--- src/rtl/umi_pkg.sv ---
// Shared UMI definitions: default field widths, packet width helper and the
// packed packet layout {cmd, dstaddr, srcaddr, data} (cmd in the MSBs).
package umi_pkg;

  localparam int unsigned UMI_DW = 128;
  localparam int unsigned UMI_AW = 64;
  localparam int unsigned UMI_CW = 32;

  function automatic int unsigned umi_pkt_width(input int unsigned cw,
                                                input int unsigned aw,
                                                input int unsigned dw);
    return cw + 2 * aw + dw;
  endfunction

  typedef struct packed {
    logic [UMI_CW-1:0] cmd;
    logic [UMI_AW-1:0] dstaddr;
    logic [UMI_AW-1:0] srcaddr;
    logic [UMI_DW-1:0] data;
  } umi_pkt_t;

endpackage

--- src/rtl/sync_fifo_core.sv ---
// Single-clock FIFO storage with first-word fall-through read data.
// Ports:
//   clk, reset        clock, asynchronous active-high reset
//   wr_en, wr_data    push an entry (caller guarantees !full)
//   rd_en, rd_data    pop the head entry (caller guarantees !empty);
//                     rd_data always shows the entry at the read pointer
//   full, empty       occupancy == DEPTH / occupancy == 0
module sync_fifo_core #(
  parameter int unsigned WIDTH = 8,
  parameter int unsigned DEPTH = 4
) (
  input  logic             clk,
  input  logic             reset,
  input  logic             wr_en,
  input  logic [WIDTH-1:0] wr_data,
  input  logic             rd_en,
  output logic [WIDTH-1:0] rd_data,
  output logic             full,
  output logic             empty
);

  localparam int unsigned PTR_W = (DEPTH > 1) ? $clog2(DEPTH) : 1;
  localparam int unsigned CNT_W = $clog2(DEPTH + 1);

  logic [WIDTH-1:0] mem_q [DEPTH];
  logic [PTR_W-1:0] wr_ptr_q, wr_ptr_d;
  logic [PTR_W-1:0] rd_ptr_q, rd_ptr_d;
  logic [CNT_W-1:0] count_q, count_d;

  // Explicit wrap at DEPTH-1 so non power-of-two depths work.
  always_comb begin
    wr_ptr_d = wr_ptr_q;
    rd_ptr_d = rd_ptr_q;
    count_d  = count_q;
    if (wr_en) begin
      wr_ptr_d = (wr_ptr_q == PTR_W'(DEPTH - 1)) ? '0 : wr_ptr_q + 1'b1;
    end
    if (rd_en) begin
      rd_ptr_d = (rd_ptr_q == PTR_W'(DEPTH - 1)) ? '0 : rd_ptr_q + 1'b1;
    end
    case ({wr_en, rd_en})
      2'b10:   count_d = count_q + 1'b1;
      2'b01:   count_d = count_q - 1'b1;
      default: count_d = count_q;
    endcase
  end

  always_ff @(posedge clk or posedge reset) begin
    if (reset) begin
      wr_ptr_q <= '0;
      rd_ptr_q <= '0;
      count_q  <= '0;
    end else begin
      wr_ptr_q <= wr_ptr_d;
      rd_ptr_q <= rd_ptr_d;
      count_q  <= count_d;
    end
  end

  // Storage is intentionally not reset.
  always_ff @(posedge clk) begin
    if (wr_en) begin
      mem_q[wr_ptr_q] <= wr_data;
    end
  end

  assign rd_data = mem_q[rd_ptr_q];
  assign full    = (count_q == CNT_W'(DEPTH));
  assign empty   = (count_q == '0);

endmodule

--- src/rtl/umi_sync_fifo.sv ---
// UMI packet FIFO between a host and device channel.
// Ports:
//   clk, reset                 clock, asynchronous active-high reset
//   bypass                     1 = combinational pass-through, storage idle
//   chaosmode                  1 = output valid gated on alternate cycles
//   fifo_full, fifo_empty      storage occupancy flags
//   umi_in_*                   input packet valid/ready + fields
//   umi_out_*                  output packet valid/ready + fields
module umi_sync_fifo
  import umi_pkg::*;
#(
  parameter int unsigned DW    = UMI_DW,
  parameter int unsigned AW    = UMI_AW,
  parameter int unsigned CW    = UMI_CW,
  parameter int unsigned DEPTH = 4
) (
  input  logic          clk,
  input  logic          reset,
  input  logic          bypass,
  input  logic          chaosmode,
  output logic          fifo_full,
  output logic          fifo_empty,
  input  logic          umi_in_valid,
  output logic          umi_in_ready,
  input  logic [CW-1:0] umi_in_cmd,
  input  logic [AW-1:0] umi_in_dstaddr,
  input  logic [AW-1:0] umi_in_srcaddr,
  input  logic [DW-1:0] umi_in_data,
  output logic          umi_out_valid,
  input  logic          umi_out_ready,
  output logic [CW-1:0] umi_out_cmd,
  output logic [AW-1:0] umi_out_dstaddr,
  output logic [AW-1:0] umi_out_srcaddr,
  output logic [DW-1:0] umi_out_data
);

  localparam int unsigned PW = umi_pkt_width(CW, AW, DW);

  logic [PW-1:0] wr_pkt;
  logic [PW-1:0] rd_pkt;
  logic          core_full;
  logic          core_empty;
  logic          toggle_q, toggle_d;
  logic          gate;
  logic          fifo_valid;
  logic          wr_en;
  logic          rd_en;

  assign toggle_d = ~toggle_q;

  always_ff @(posedge clk or posedge reset) begin
    if (reset) begin
      toggle_q <= 1'b0;
    end else begin
      toggle_q <= toggle_d;
    end
  end

  assign gate       = ~chaosmode | toggle_q;
  assign fifo_valid = ~core_empty & gate;
  assign wr_pkt     = {umi_in_cmd, umi_in_dstaddr, umi_in_srcaddr, umi_in_data};

  // Storage is only touched when not bypassing; in bypass the handshake
  // passes straight through and stored entries are held.
  assign wr_en = ~bypass & umi_in_valid & ~core_full;
  assign rd_en = ~bypass & fifo_valid & umi_out_ready;

  sync_fifo_core #(
    .WIDTH (PW),
    .DEPTH (DEPTH)
  ) u_core (
    .clk     (clk),
    .reset   (reset),
    .wr_en   (wr_en),
    .wr_data (wr_pkt),
    .rd_en   (rd_en),
    .rd_data (rd_pkt),
    .full    (core_full),
    .empty   (core_empty)
  );

  always_comb begin
    if (bypass) begin
      umi_out_valid = umi_in_valid;
      umi_in_ready  = umi_out_ready;
      {umi_out_cmd, umi_out_dstaddr, umi_out_srcaddr, umi_out_data} = wr_pkt;
    end else begin
      umi_out_valid = fifo_valid;
      umi_in_ready  = ~core_full;
      {umi_out_cmd, umi_out_dstaddr, umi_out_srcaddr, umi_out_data} = rd_pkt;
    end
  end

  assign fifo_full  = core_full;
  assign fifo_empty = core_empty;

endmodule

--- config.mk ---
export PLATFORM = asap7
export DESIGN_NAME = umi_sync_fifo
export DESIGN_NICKNAME = d
export VERILOG_FILES = /design/src/rtl/umi_pkg.sv /design/src/rtl/sync_fifo_core.sv /design/src/rtl/umi_sync_fifo.sv
export SDC_FILE = /design/constraint.sdc
export NUM_CORES = 1
export LEC_CHECK = 0
export BUFFER_PORTS_ARGS = -buffer_cell BUFx2_ASAP7_75t_R
export CAP_MARGIN = 10
export CORE_UTILIZATION = 45
export CORNER = WC
export DETAILED_ROUTE_END_ITERATION = 8
export HOLD_SLACK_MARGIN = 12.0
export PLACE_DENSITY = 0.65
export SYNTH_ARGS = -nofsm -noshare
export SYNTH_HDL_FRONTEND = slang
export SYNTH_SLANG_ARGS = --single-unit
export TNS_END_PERCENT = 1
--- constraint.sdc ---
# times in ps, capacitances in fF
create_clock -name clk -period 1200 [get_ports clk]
set_clock_uncertainty 5 [all_clocks]
set_input_delay 60 -clock clk [delete_from_list [all_inputs] [get_ports clk]]
set_output_delay 60 -clock clk [all_outputs]
set_load 0.5 [all_outputs]
Yosys cells after proc, flatten, opt, wreduce, memory -nomap -nowiden --
Memories as Yosys holds them, arrays and structs flattened. Index checks and enable logic that the tools add are counted.
Word-level totals: word-level logic and storage cells 38, output and inout port bits 292, RAM bits 1152, flip-flop bits (word level) 8, memories 1
Memory list:
- u_core.mem_q | words 4, bits a word 288, rd ports 1, clocked after Yosys merged registers in 0, wr ports 1, RTL line sync_fifo_core.sv:25 | logic [WIDTH-1:0] mem_q [DEPTH];
Operators by class: add/sub/neg operators 4, bitwise gates (word level) 11, equality and inequality tests 5, mux-type cells 11, reductions and logical operators 2
Operator list (count):
- $mux W128 | 1
- $mux W64 | 2
- $mux W32 | 1
- $eq A2 B2 Y1 const B | 3
- $pmux W3 S2 | 1
- $and A1 B1 Y1 | 5
- $not A1 Y1 | 5
- $add A2 B1 Y2 const B | 2
- $mux W1 | 4
- $mux W2 | 2
- $add A3 B1 Y3 const B | 1
- $eq A3 B3 Y1 const B | 1
- $logic_not A3 Y1 | 1
- $sub A3 B1 Y3 const B | 1
- $eq A2 B1 Y1 const B | 1
- $reduce_bool A2 Y1 | 1
- $or A1 B1 Y1 | 1

Longest topological paths before layout --
Gate-level depths: netlist of run 1.
depth in word-level cells 7, depth in mapped cells 9

Cells and area by module --
From an unflattened synthesis of run 1, not the netlist that was laid out.
Second synthesis, totals: cell total of the unflattened synthesis 6318, area, all modules 816.393 um^2
By module, submodules not included:
- sync_fifo_core | times used 1, cells an instance 5669, area each 759.851 um^2
- umi_sync_fifo | times used 1, cells an instance 649, area each 56.541 um^2

Worst setup path before layout of run 1 --
Ideal clock, no wire load.
path type register to output, start point reg u_core.rd_ptr_q[0], end point out umi_out_data[100], buffers on the path 3, arrival 381.0 ps, path slack 754.0 ps, stages on the path, launching flop included 8, cells stage by stage DFFASRHQNx1 -> BUFx2 -> BUFx2 -> BUFx2 -> NAND2x1 -> OA211x2 -> OR3x1 -> OA21x2
Between the ends: cells in the longest elaborated chain, start to end 2
RTL lines:
- start: declaration | RTL line sync_fifo_core.sv:27 | logic [PTR_W-1:0] rd_ptr_q, rd_ptr_d;
- start signal: assignment | RTL line sync_fifo_core.sv:55 | rd_ptr_q <= rd_ptr_d;
- $mem_v2 Z4 W288
- $mux W128 | RTL line umi_sync_fifo.sv:83 | if (bypass) begin
- end: declaration | RTL line umi_sync_fifo.sv:34 | output logic [DW-1:0] umi_out_data
No other way between the ends.

Final worst setup path of run 1 --
start point reg u_core.rd_ptr_q[1], end point out umi_out_srcaddr[7]
Between the ends: cells in the longest elaborated chain, start to end 2
RTL lines:
- $mem_v2 Z4 W288
- $mux W64 | RTL line umi_sync_fifo.sv:83
- end: declaration | RTL line umi_sync_fifo.sv:33 | output logic [AW-1:0] umi_out_srcaddr,
No other way between the ends.

==> results.yml, run 1 <==
yosys:
  ys_top_cells_by_area: "DFFHQNx1, AOI21x1, OA211x2"
  async_flop_share_pct: 0.690
  synth_top_area_cell: "DFFHQNx1"
  synth_area_sq_um: 825
  synth_most_common_cell: "DFFHQNx1"
  ys_types: 27
  syn_inst: 6454
  synth-seq-cells: 1160
  synthFlopType: "DFFHQNx1"
  syn_avg_cell_area_sq_um: 0.128
  yosys-top-cells-count: "DFFHQNx1, AOI21x1, AO21x1"
  yosys_warnings: 1
  synth_largest_type_area_fraction_pct: 40.7
  ys_seq_area_share_pct: 41.1
sta:
  timing.final.ws_setup_ps: 297
  maxSlewViolCount: 0
  grt_setup_unrepaired: "no"
  hold_viol: 0
  slew_headroom_pct: 3.12
  fin_crit_sh_pct: 75.2
  tightest_slew_ps: 310
  period_needed_ps: 903
  setup-tns-final_ps: 0
  fmax_ghz: 1.11
  final-setup-viol-count: 0
clocking:
  cts_buffer_depth: 3
  cts_buffers: 69
  ctsRootBufferMaster: "BUFx16f"
  worstSkewPairLatency_ps: 128
  clkTransAtPathRegs_ps: 23
  h-tree-depth: 3
  numClockSinks: 1160
  cts_tree: "done"
  cts_setup_buffers: 0
grt:
  grt_overflow: 0
  grt_pass1_wl_mm: 32.8
  grt_max_degree: 105
  track_usage_pct: 12.6
  grt_pass1_vias: 59400
worst_setup_path:
  cp-end-kind: "output pin"
  worstSetupStartpoint: "u_core.rd_ptr_q[1]"
  cp.arrival_ps: 838
  crit_type: "flop to output pin"
  crit_required_ps: 1135
  timing.rr.start: "u_core.count_q[1]"
  startpoint_type: "flop"
  worst-path-max-fanout: 104
status:
  outcome: "complete, no violations"
final_layout:
  drive_gt1_share_pct: 41.0
  area_growth_pct: 15.8
  fillers: 9215
  antennaDiodeCount: 0
  nNetsFinal: 7939
placed_design:
  port_buffers: 585
  gp_congestion: 0.549
  place.detailed.hpwl_mm: 12.2
  dp_slack_ps: 326
routing:
  wl_per_cell_um: 2.69
  firstDrtPassIters: 5
  routed_wl_mm: 21.7
  drt-vias-per-instance: 8.11
  vias: 65600
  ant_nets: 0
  drc: 0
  initialDrtViolationCount: 1402
power_and_ir_drop:
  powerDensity_nw_per_um2: 5710
  clock_power_share_pct: 15.7
  p_switching_uw: 1810
  p_seq_share_pct: 38.2
  swShare_pct: 33.1
  p_leak_uw: 10.6
  vdd_drop_max_v: 0.00251
  power_frac_comb_pct: 46.1
  p_int_uw: 3640
die:
  start_util_pct: 45.2
  fp-row-count: 158
  fp.coreArea_sq_um: 1820
  die_y_um: 44.8
  die_width_um: 44.8
  die_area_sq_um: 2010
  ioPinCount: 586
min_path:
  min_path_type: "input port to flop"
  hold_start: "umi_in_data[110]"
job:
  cap_viol_max_count: 0
-- power groups by stage --
stage / Combinational (uW) / Sequential [uW] / Clock, uW
floorplan: 2040 / 2090 / 0
global placement: 2340 / 2110 / 0
detailed placement: 2360 / 2120 / 0
CTS: 2510 / 2090 / 859
global route: 2650 / 2110 / 887
finish: 2520 / 2080 / 856
-- final cells by class --
cell class | instances | area (sq um) | share of cell area (%)
multi-input combinational | 4070 | 409 | 42.8
sequential | 1160 | 339 | 35.5
timing repair buffer | 1750 | 132 | 13.8
clock buffer | 108 | 35.5 | 3.72
inverter | 586 | 25.7 | 2.69
tap | 396 | 11.5 | 1.21
clock inverter | 14 | 2.60 | 0.272
tie | 8 | 0.350 | 0.0366
-- per-stage QoR --
step	cells	utilization [%]	hold WS, ps	instance area [sq um]	total power (uW)
floorplan	6461	-	53.0	826	4130
global placement	6917	46.1	65.2	840	4450
detailed placement	6917	46.1	64.6	840	4470
CTS	8092	52.4	12.2	955	5450
global route	8092	52.4	18.6	955	5650
finish	8092	52.4	29.0	955	5460
-- layout by cell type, fill, tap and decap left out, drive strengths merged --
cell and instances:
AO21 1156, AND4 2, INV 595, TIEHI 8, NAND2 581, CKINVDC 5
AO32 1, XNOR2 3, AOI21 864, XOR2 2, DFFHQN 1152, OA21 290
OR4 1, OR3 291, OA211 577, DFFASRHQN 8, AND2 7, BUF 1858
AND3 290, NOR2 4, OAI21 1
-- what timing repair did --
| item | 4_1_cts | 5_1_grt |
|---|---|---|
| hold endpoints to repair | 1162 | 0 |
| hold buffers | 1053 | 0 |
| resized for setup | 0 | 0 |
-- state kept, by name, summed over array words and instances, names as in the netlist --
signal / cells
toggle_q: 1
u_core.wr_ptr_q: 2
u_core.count_q: 3
u_core.rd_ptr_q: 2
u_core.mem_q: 1152
-- final timing paths --
kind | endpoint | cells past startpoint | slack (ps)
setup / recovery | umi_out_srcaddr[7] | 7 | 297
hold / removal | u_core.mem_q[1][110] | 4 | 29
setup reg to reg | u_core.mem_q[2][164] | 8 | 358
hold reg to reg | toggle_q | 0 | 64
max in group asynchronous | u_core.count_q[1] | 6 | 1106
min in group asynchronous | u_core.count_q[2] | 6 | 53
-- worst max-delay path, stage by stage, from the launching register on --
cell         delay, ps
DFFASRHQNx1        113
BUFx6f              94
BUFx5              129
BUFx2              118
OA211x2            103
OR3x1               64
OA21x2              37
BUFx2               29
-- per-layer routing --
metal / track usage (%) / vias up / routed length (um)
M6: 0 / 0 / 0
M3: 26.2 / 4065 / 10800
M7: 0 / - / 0
M4: 2.40 / 522 / 2350
M1: - / 24600 / -
M5: 2.31 / 2 / 582
M2: 30.2 / 36400 / 8040
-- kinds of logic (layout without fill, tap and decap cells) --
group	after synthesis	count (layout)	share of synthesized area, %
compound gates	2889	2889	36.9
buf+inv	1223	2458	9.38
other cells	1	8	0.00530
flops	1160	1160	41.1
simple gates	1176	1176	12.5
xor+xnor	5	5	0.0972
No activity file was read; power rests on OpenSTA's default activity.
==> run 2, diff against run 1 <==
Clock period 1200 ps to 920 ps, I/O delays scaled along.
==> results.yml, run 2 (synthesis results as in run 1) <==
routing:
  vias: 66400
  routed_wl_mm: 22.0
  wl_per_cell_um: 2.67
  wl_m4_mm: 2.29
  initialDrtViolationCount: 1593
  highest_layer: "M6"
  m2_length_mm: 8.04
  drt-vias-per-instance: 8.09
  drc: 0
  ant_nets: 0
  firstDrtPassIters: 6
  wl_m3_mm: 11.0
power_and_ir_drop:
  p_switching_uw: 2370
  p_int_uw: 4750
  power_frac_comb_pct: 46.6
  powerDensity_nw_per_um2: 7400
  swShare_pct: 33.3
  p_seq_share_pct: 38.0
  clock_power_share_pct: 15.4
  p_leak_uw: 10.7
  vdd_drop_max_v: 0.00313
clocking:
  cts_buffers: 68
  cts_resized: 0
  h-tree-depth: 3
  cts_hold_buf: 1172
  worstSkewPairLatency_ps: 131
  numClockSinks: 1160
  cts_buffer_depth: 3
  cts_tree: "done"
  clkTransAtPathRegs_ps: 22
  ctsRootBufferMaster: "BUFx16f"
  cts_setup_buffers: 0
job:
  cap_viol_max_count: 0
min_path:
  hold_depth: 4
  min_path_type: "input port to flop"
final_layout:
  fillers: 9219
  nNetsFinal: 8056
  largest_register: "u_core.mem_q"
  reg.largest.list: "u_core.mem_q x1152, u_core.count_q x3"
  largest_reg_flops: 1152
  mostFrequentLayoutCell: "BUFx2"
  layout_common_cells: "BUFx2, DFFHQNx1, AOI21x1"
  fin_util_pct: 52.8
  drive_gt1_share_pct: 41.9
  area_growth_pct: 16.8
  antennaDiodeCount: 0
grt:
  grt_pass1_wl_mm: 32.9
  grt_pass1_vias: 59300
  grt_overflow: 0
  track_usage_pct: 12.6
  grt_max_degree: 95
placed_design:
  gp_congestion: 0.570
  place.detailed.hpwl_mm: 12.2
  dp_slack_ps: 192
  port_buffers: 585
die:
  ioPinCount: 586
  die_area_sq_um: 2010
  fp-row-count: 158
  start_util_pct: 45.2
  die_y_um: 44.8
  die_width_um: 44.8
  fp.coreArea_sq_um: 1820
sta:
  grt_setup_unrepaired: "no"
  fmax_ghz: 1.30
  hold_viol: 0
  maxSlewViolCount: 0
  fin_crit_sh_pct: 83.9
  period_needed_ps: 772
  hold-worst-slack_ps: 26.0
  setup-tns-final_ps: 0
  tightest_slew_ps: 296
  final-setup-viol-count: 0
  slew_headroom_pct: 7.55
  timing.final.ws_setup_ps: 148
worst_setup_path:
  worst-path-max-fanout: 82
  startpoint_type: "flop"
  crit_required_ps: 869
  reg2reg_depth: 7
  cp_slowest_stage_delay_ps: 125
  crit_family: "buffers and inverters"
  cpMaxStageDelayCell: "BUFx5"
  crit_chain: "BUFx5 -> BUFx5 -> OA211x2 -> OR3x1 -> OA21x2 -> BUFx2"
  cp-end-kind: "output pin"
  cp.arrival_ps: 721
  cp.depth: 6
  cpMostUsedCell: "BUFx5"
  path_buf_inv: 3
  crit_type: "flop to output pin"
status:
  outcome: "complete, no violations"
[run 2: routing by layer]
| layer | track usage, % | up-vias |
|---|---|---|
| M1 | - | 24900 |
| M7 | 0 | - |
| M3 | 26.9 | 4099 |
| M2 | 29.7 | 36900 |
| M6 | 0 | 0 |
| M4 | 2.38 | 531 |
| M5 | 2.22 | 2 |
[run 2: final cells by class]
cell class | instances | area [sq um] | share of cell area [%]
clock inverter | 15 | 2.49 | 0.259
clock buffer | 109 | 34.8 | 3.61
timing repair buffer | 1868 | 141 | 14.6
tie | 8 | 0.350 | 0.0363
sequential | 1160 | 339 | 35.2
inverter | 586 | 25.7 | 2.67
tap | 396 | 11.5 | 1.20
multi-input combinational | 4070 | 409 | 42.4
[run 2: power groups by stage]
stage	Sequential [uW]	Clock [uW]	Combinational, uW
after floorplan	2720	0	2660
after global routing	2750	1140	3490
final	2710	1100	3320
after detailed placement	2760	0	3080
after global placement	2750	0	3060
after CTS	2720	1100	3310
[run 2: worst paths after layout]
kind	startpoint	to	slack, ps
worst max-delay path	u_core.rd_ptr_q[1]	umi_out_data[67]	148
worst min-delay path	umi_in_data[120]	u_core.mem_q[0][120]	26
worst max register to register	u_core.count_q[1]	u_core.mem_q[2][154]	154
worst min register to register	toggle_q	toggle_q	65
max in group asynchronous	reset	u_core.count_q[0]	838
min in group asynchronous	reset	toggle_q	38
[run 2: worst register-to-register path: stages (launching register included)]
cell and delay, ps:
DFFASRHQNx1 129, NAND2x2 45, OA211x2 89, BUFx5 125, BUFx5 208, AOI21x1 81, AO21x1 42, BUFx2 30
[run 2: stage by stage]
step	instances	total power (uW)	cell area [sq um]
floorplan	6461	5380	826
global placement	6915	5810	840
detailed placement	6915	5840	840
CTS	8211	7130	963
global route	8212	7380	964
finish	8212	7130	964
==> run 3, diff against run 2 <==
Clock period 920 ps to 750 ps, I/O delays scaled along.
==> results.yml, run 3 (synthesis results as in run 1) <==
status:
  outcome: "complete, but fails checks"
  violations: "max-slew violations"
placed_design:
  placedInstanceArea_sq_um: 845
  port_buffers: 585
  dp_slack_ps: 108
  gp_congestion: 0.553
  place.detailed.hpwl_mm: 12.6
power_and_ir_drop:
  p_leak_uw: 11.0
  p_switching_uw: 2910
  swShare_pct: 33.0
  p_int_uw: 5880
  p_seq_share_pct: 37.9
  vdd_drop_max_v: 0.00359
  finalPower_uw: 8790
  clock_power_share_pct: 15.6
  powerDensity_nw_per_um2: 8970
  power_frac_comb_pct: 46.5
final_layout:
  drive_gt1_share_pct: 43.4
  antennaDiodeCount: 0
  seq_area_sq_um: 339
  multi_input_area_sq_um: 409
  area_growth_pct: 18.7
  reg.largest.list: "u_core.mem_q x1152, u_core.count_q x3"
  design_area_sq_um: 980
  mostFrequentLayoutCell: "BUFx2"
  largest_reg_flops: 1152
  largest_register: "u_core.mem_q"
  fillers: 9092
  layout_common_cells: "BUFx2, DFFHQNx1, AOI21x1"
  nNetsFinal: 8273
clocking:
  cts_buffers: 68
  worstSkewPairLatency_ps: 132
  cts_setup_buffers: 0
  numClockSinks: 1160
  cts_tree: "done"
  clkTransAtPathRegs_ps: 25
  ctsRootBufferMaster: "BUFx16f"
  cts_buffer_depth: 3
  h-tree-depth: 3
routing:
  routed_wl_mm: 22.3
  vias: 67800
  wl_per_cell_um: 2.64
  firstDrtPassIters: 4
  ant_nets: 0
  drt-vias-per-instance: 8.05
  initialDrtViolationCount: 1494
  drc: 0
worst_setup_path:
  crit_required_ps: 708
  cp.arrival_ps: 677
  worstReg2RegEnd: "u_core.mem_q[3][235]"
  cp-end-kind: "output pin"
  reg2reg_depth: 6
  worst-path-max-fanout: 65
  r2r_setup_slack_ps: 59
  crit_type: "flop to output pin"
  endpoint: "umi_out_srcaddr[26]"
  worstSetupStartpoint: "u_core.rd_ptr_q[1]"
  startpoint_type: "flop"
  timing.rr.start: "u_core.count_q[1]"
die:
  start_util_pct: 45.2
  ioPinCount: 586
  die_y_um: 44.8
  fp-row-count: 158
  die_width_um: 44.8
  die_area_sq_um: 2010
  fp.coreArea_sq_um: 1820
sta:
  timing.final.ws_setup_ps: 30.5
  fmax_ghz: 1.39
  setup-tns-final_ps: 0
  period_needed_ps: 719
  slew_headroom_pct: -15.1
  maxSlewViolCount: 55
  fin_crit_sh_pct: 95.9
  tightest_slew_ps: 368
  hold-worst-slack_ps: 26.6
  grt_setup_unrepaired: "no"
  final-setup-viol-count: 0
  hold_viol: 0
grt:
  grt_pass1_wl_mm: 33.4
  grt_max_degree: 90
  grt_pass1_vias: 60700
  grt_overflow: 0
  track_usage_pct: 12.8
min_path:
  min_path_type: "input port to asynchronous set/reset pin"
job:
  cap_viol_max_count: 0
==> run 3: cell count changes in the layout (fill, tap and decap cells not counted), sizes merged <==
cell / change
BUF: +218
CKINVDC: -4
INV: +1
==> run 3: worst min path at each step <==
stage	from	endpoint	slack (ps)
after global placement	toggle_q	toggle_q	66
after CTS	umi_in_srcaddr[34]	u_core.mem_q[0][162]	12
final	reset	toggle_q	27
after floorplan	reset	toggle_q	31
after global routing	umi_in_srcaddr[30]	u_core.mem_q[0][158]	18
after detailed placement	toggle_q	toggle_q	66
==> run 3: power groups by stage <==
stage / Sequential, uW / Combinational (uW) / Clock (uW)
global placement: 3370 / 3750 / 0
floorplan: 3340 / 3260 / 0
detailed placement: 3390 / 3780 / 0
CTS: 3330 / 4070 / 1380
finish: 3330 / 4090 / 1370
global route: 3380 / 4290 / 1420
==> run 3: metal layers <==
metal	global-route usage, %	wire (um)
M7	0	0
M6	0	1
M5	2.58	733
M4	2.57	2380
M3	26.9	11000
M2	30.2	8150
==> run 3: stage by stage <==
step / util [%] / cells
after global placement: 46.3 / 6964
after floorplan: - / 6461
after detailed placement: 46.3 / 6964
after CTS: 53.7 / 8427
after global routing: 53.7 / 8427
final: 53.7 / 8427
==> run 3: timing repair <==
action / in CTS / in global routing
resized for setup: 0 / 3
endpoints found under the setup margin: 0 / 49
hold endpoints to repair: 1162 / 0
hold buffers: 1341 / 0
==> run 3: critical path, cell delays in order (launching register included) <==
cell	delay (ps)
DFFASRHQNx1	107
INVx4	87
BUFx4f	93
OA211x2	96
OR3x1	54
OA21x2	33
BUFx2	31
==> run 3: area by class of cell <==
class	instances	area share, %
Multi-Input combinational cell	4070	41.7
Sequential cell	1160	34.6
Timing Repair Buffer	2085	16.0
Clock buffer	110	3.69
Inverter	586	2.62
Tap cell	396	1.18
Clock inverter	12	0.109
Tie cell	8	0.0357
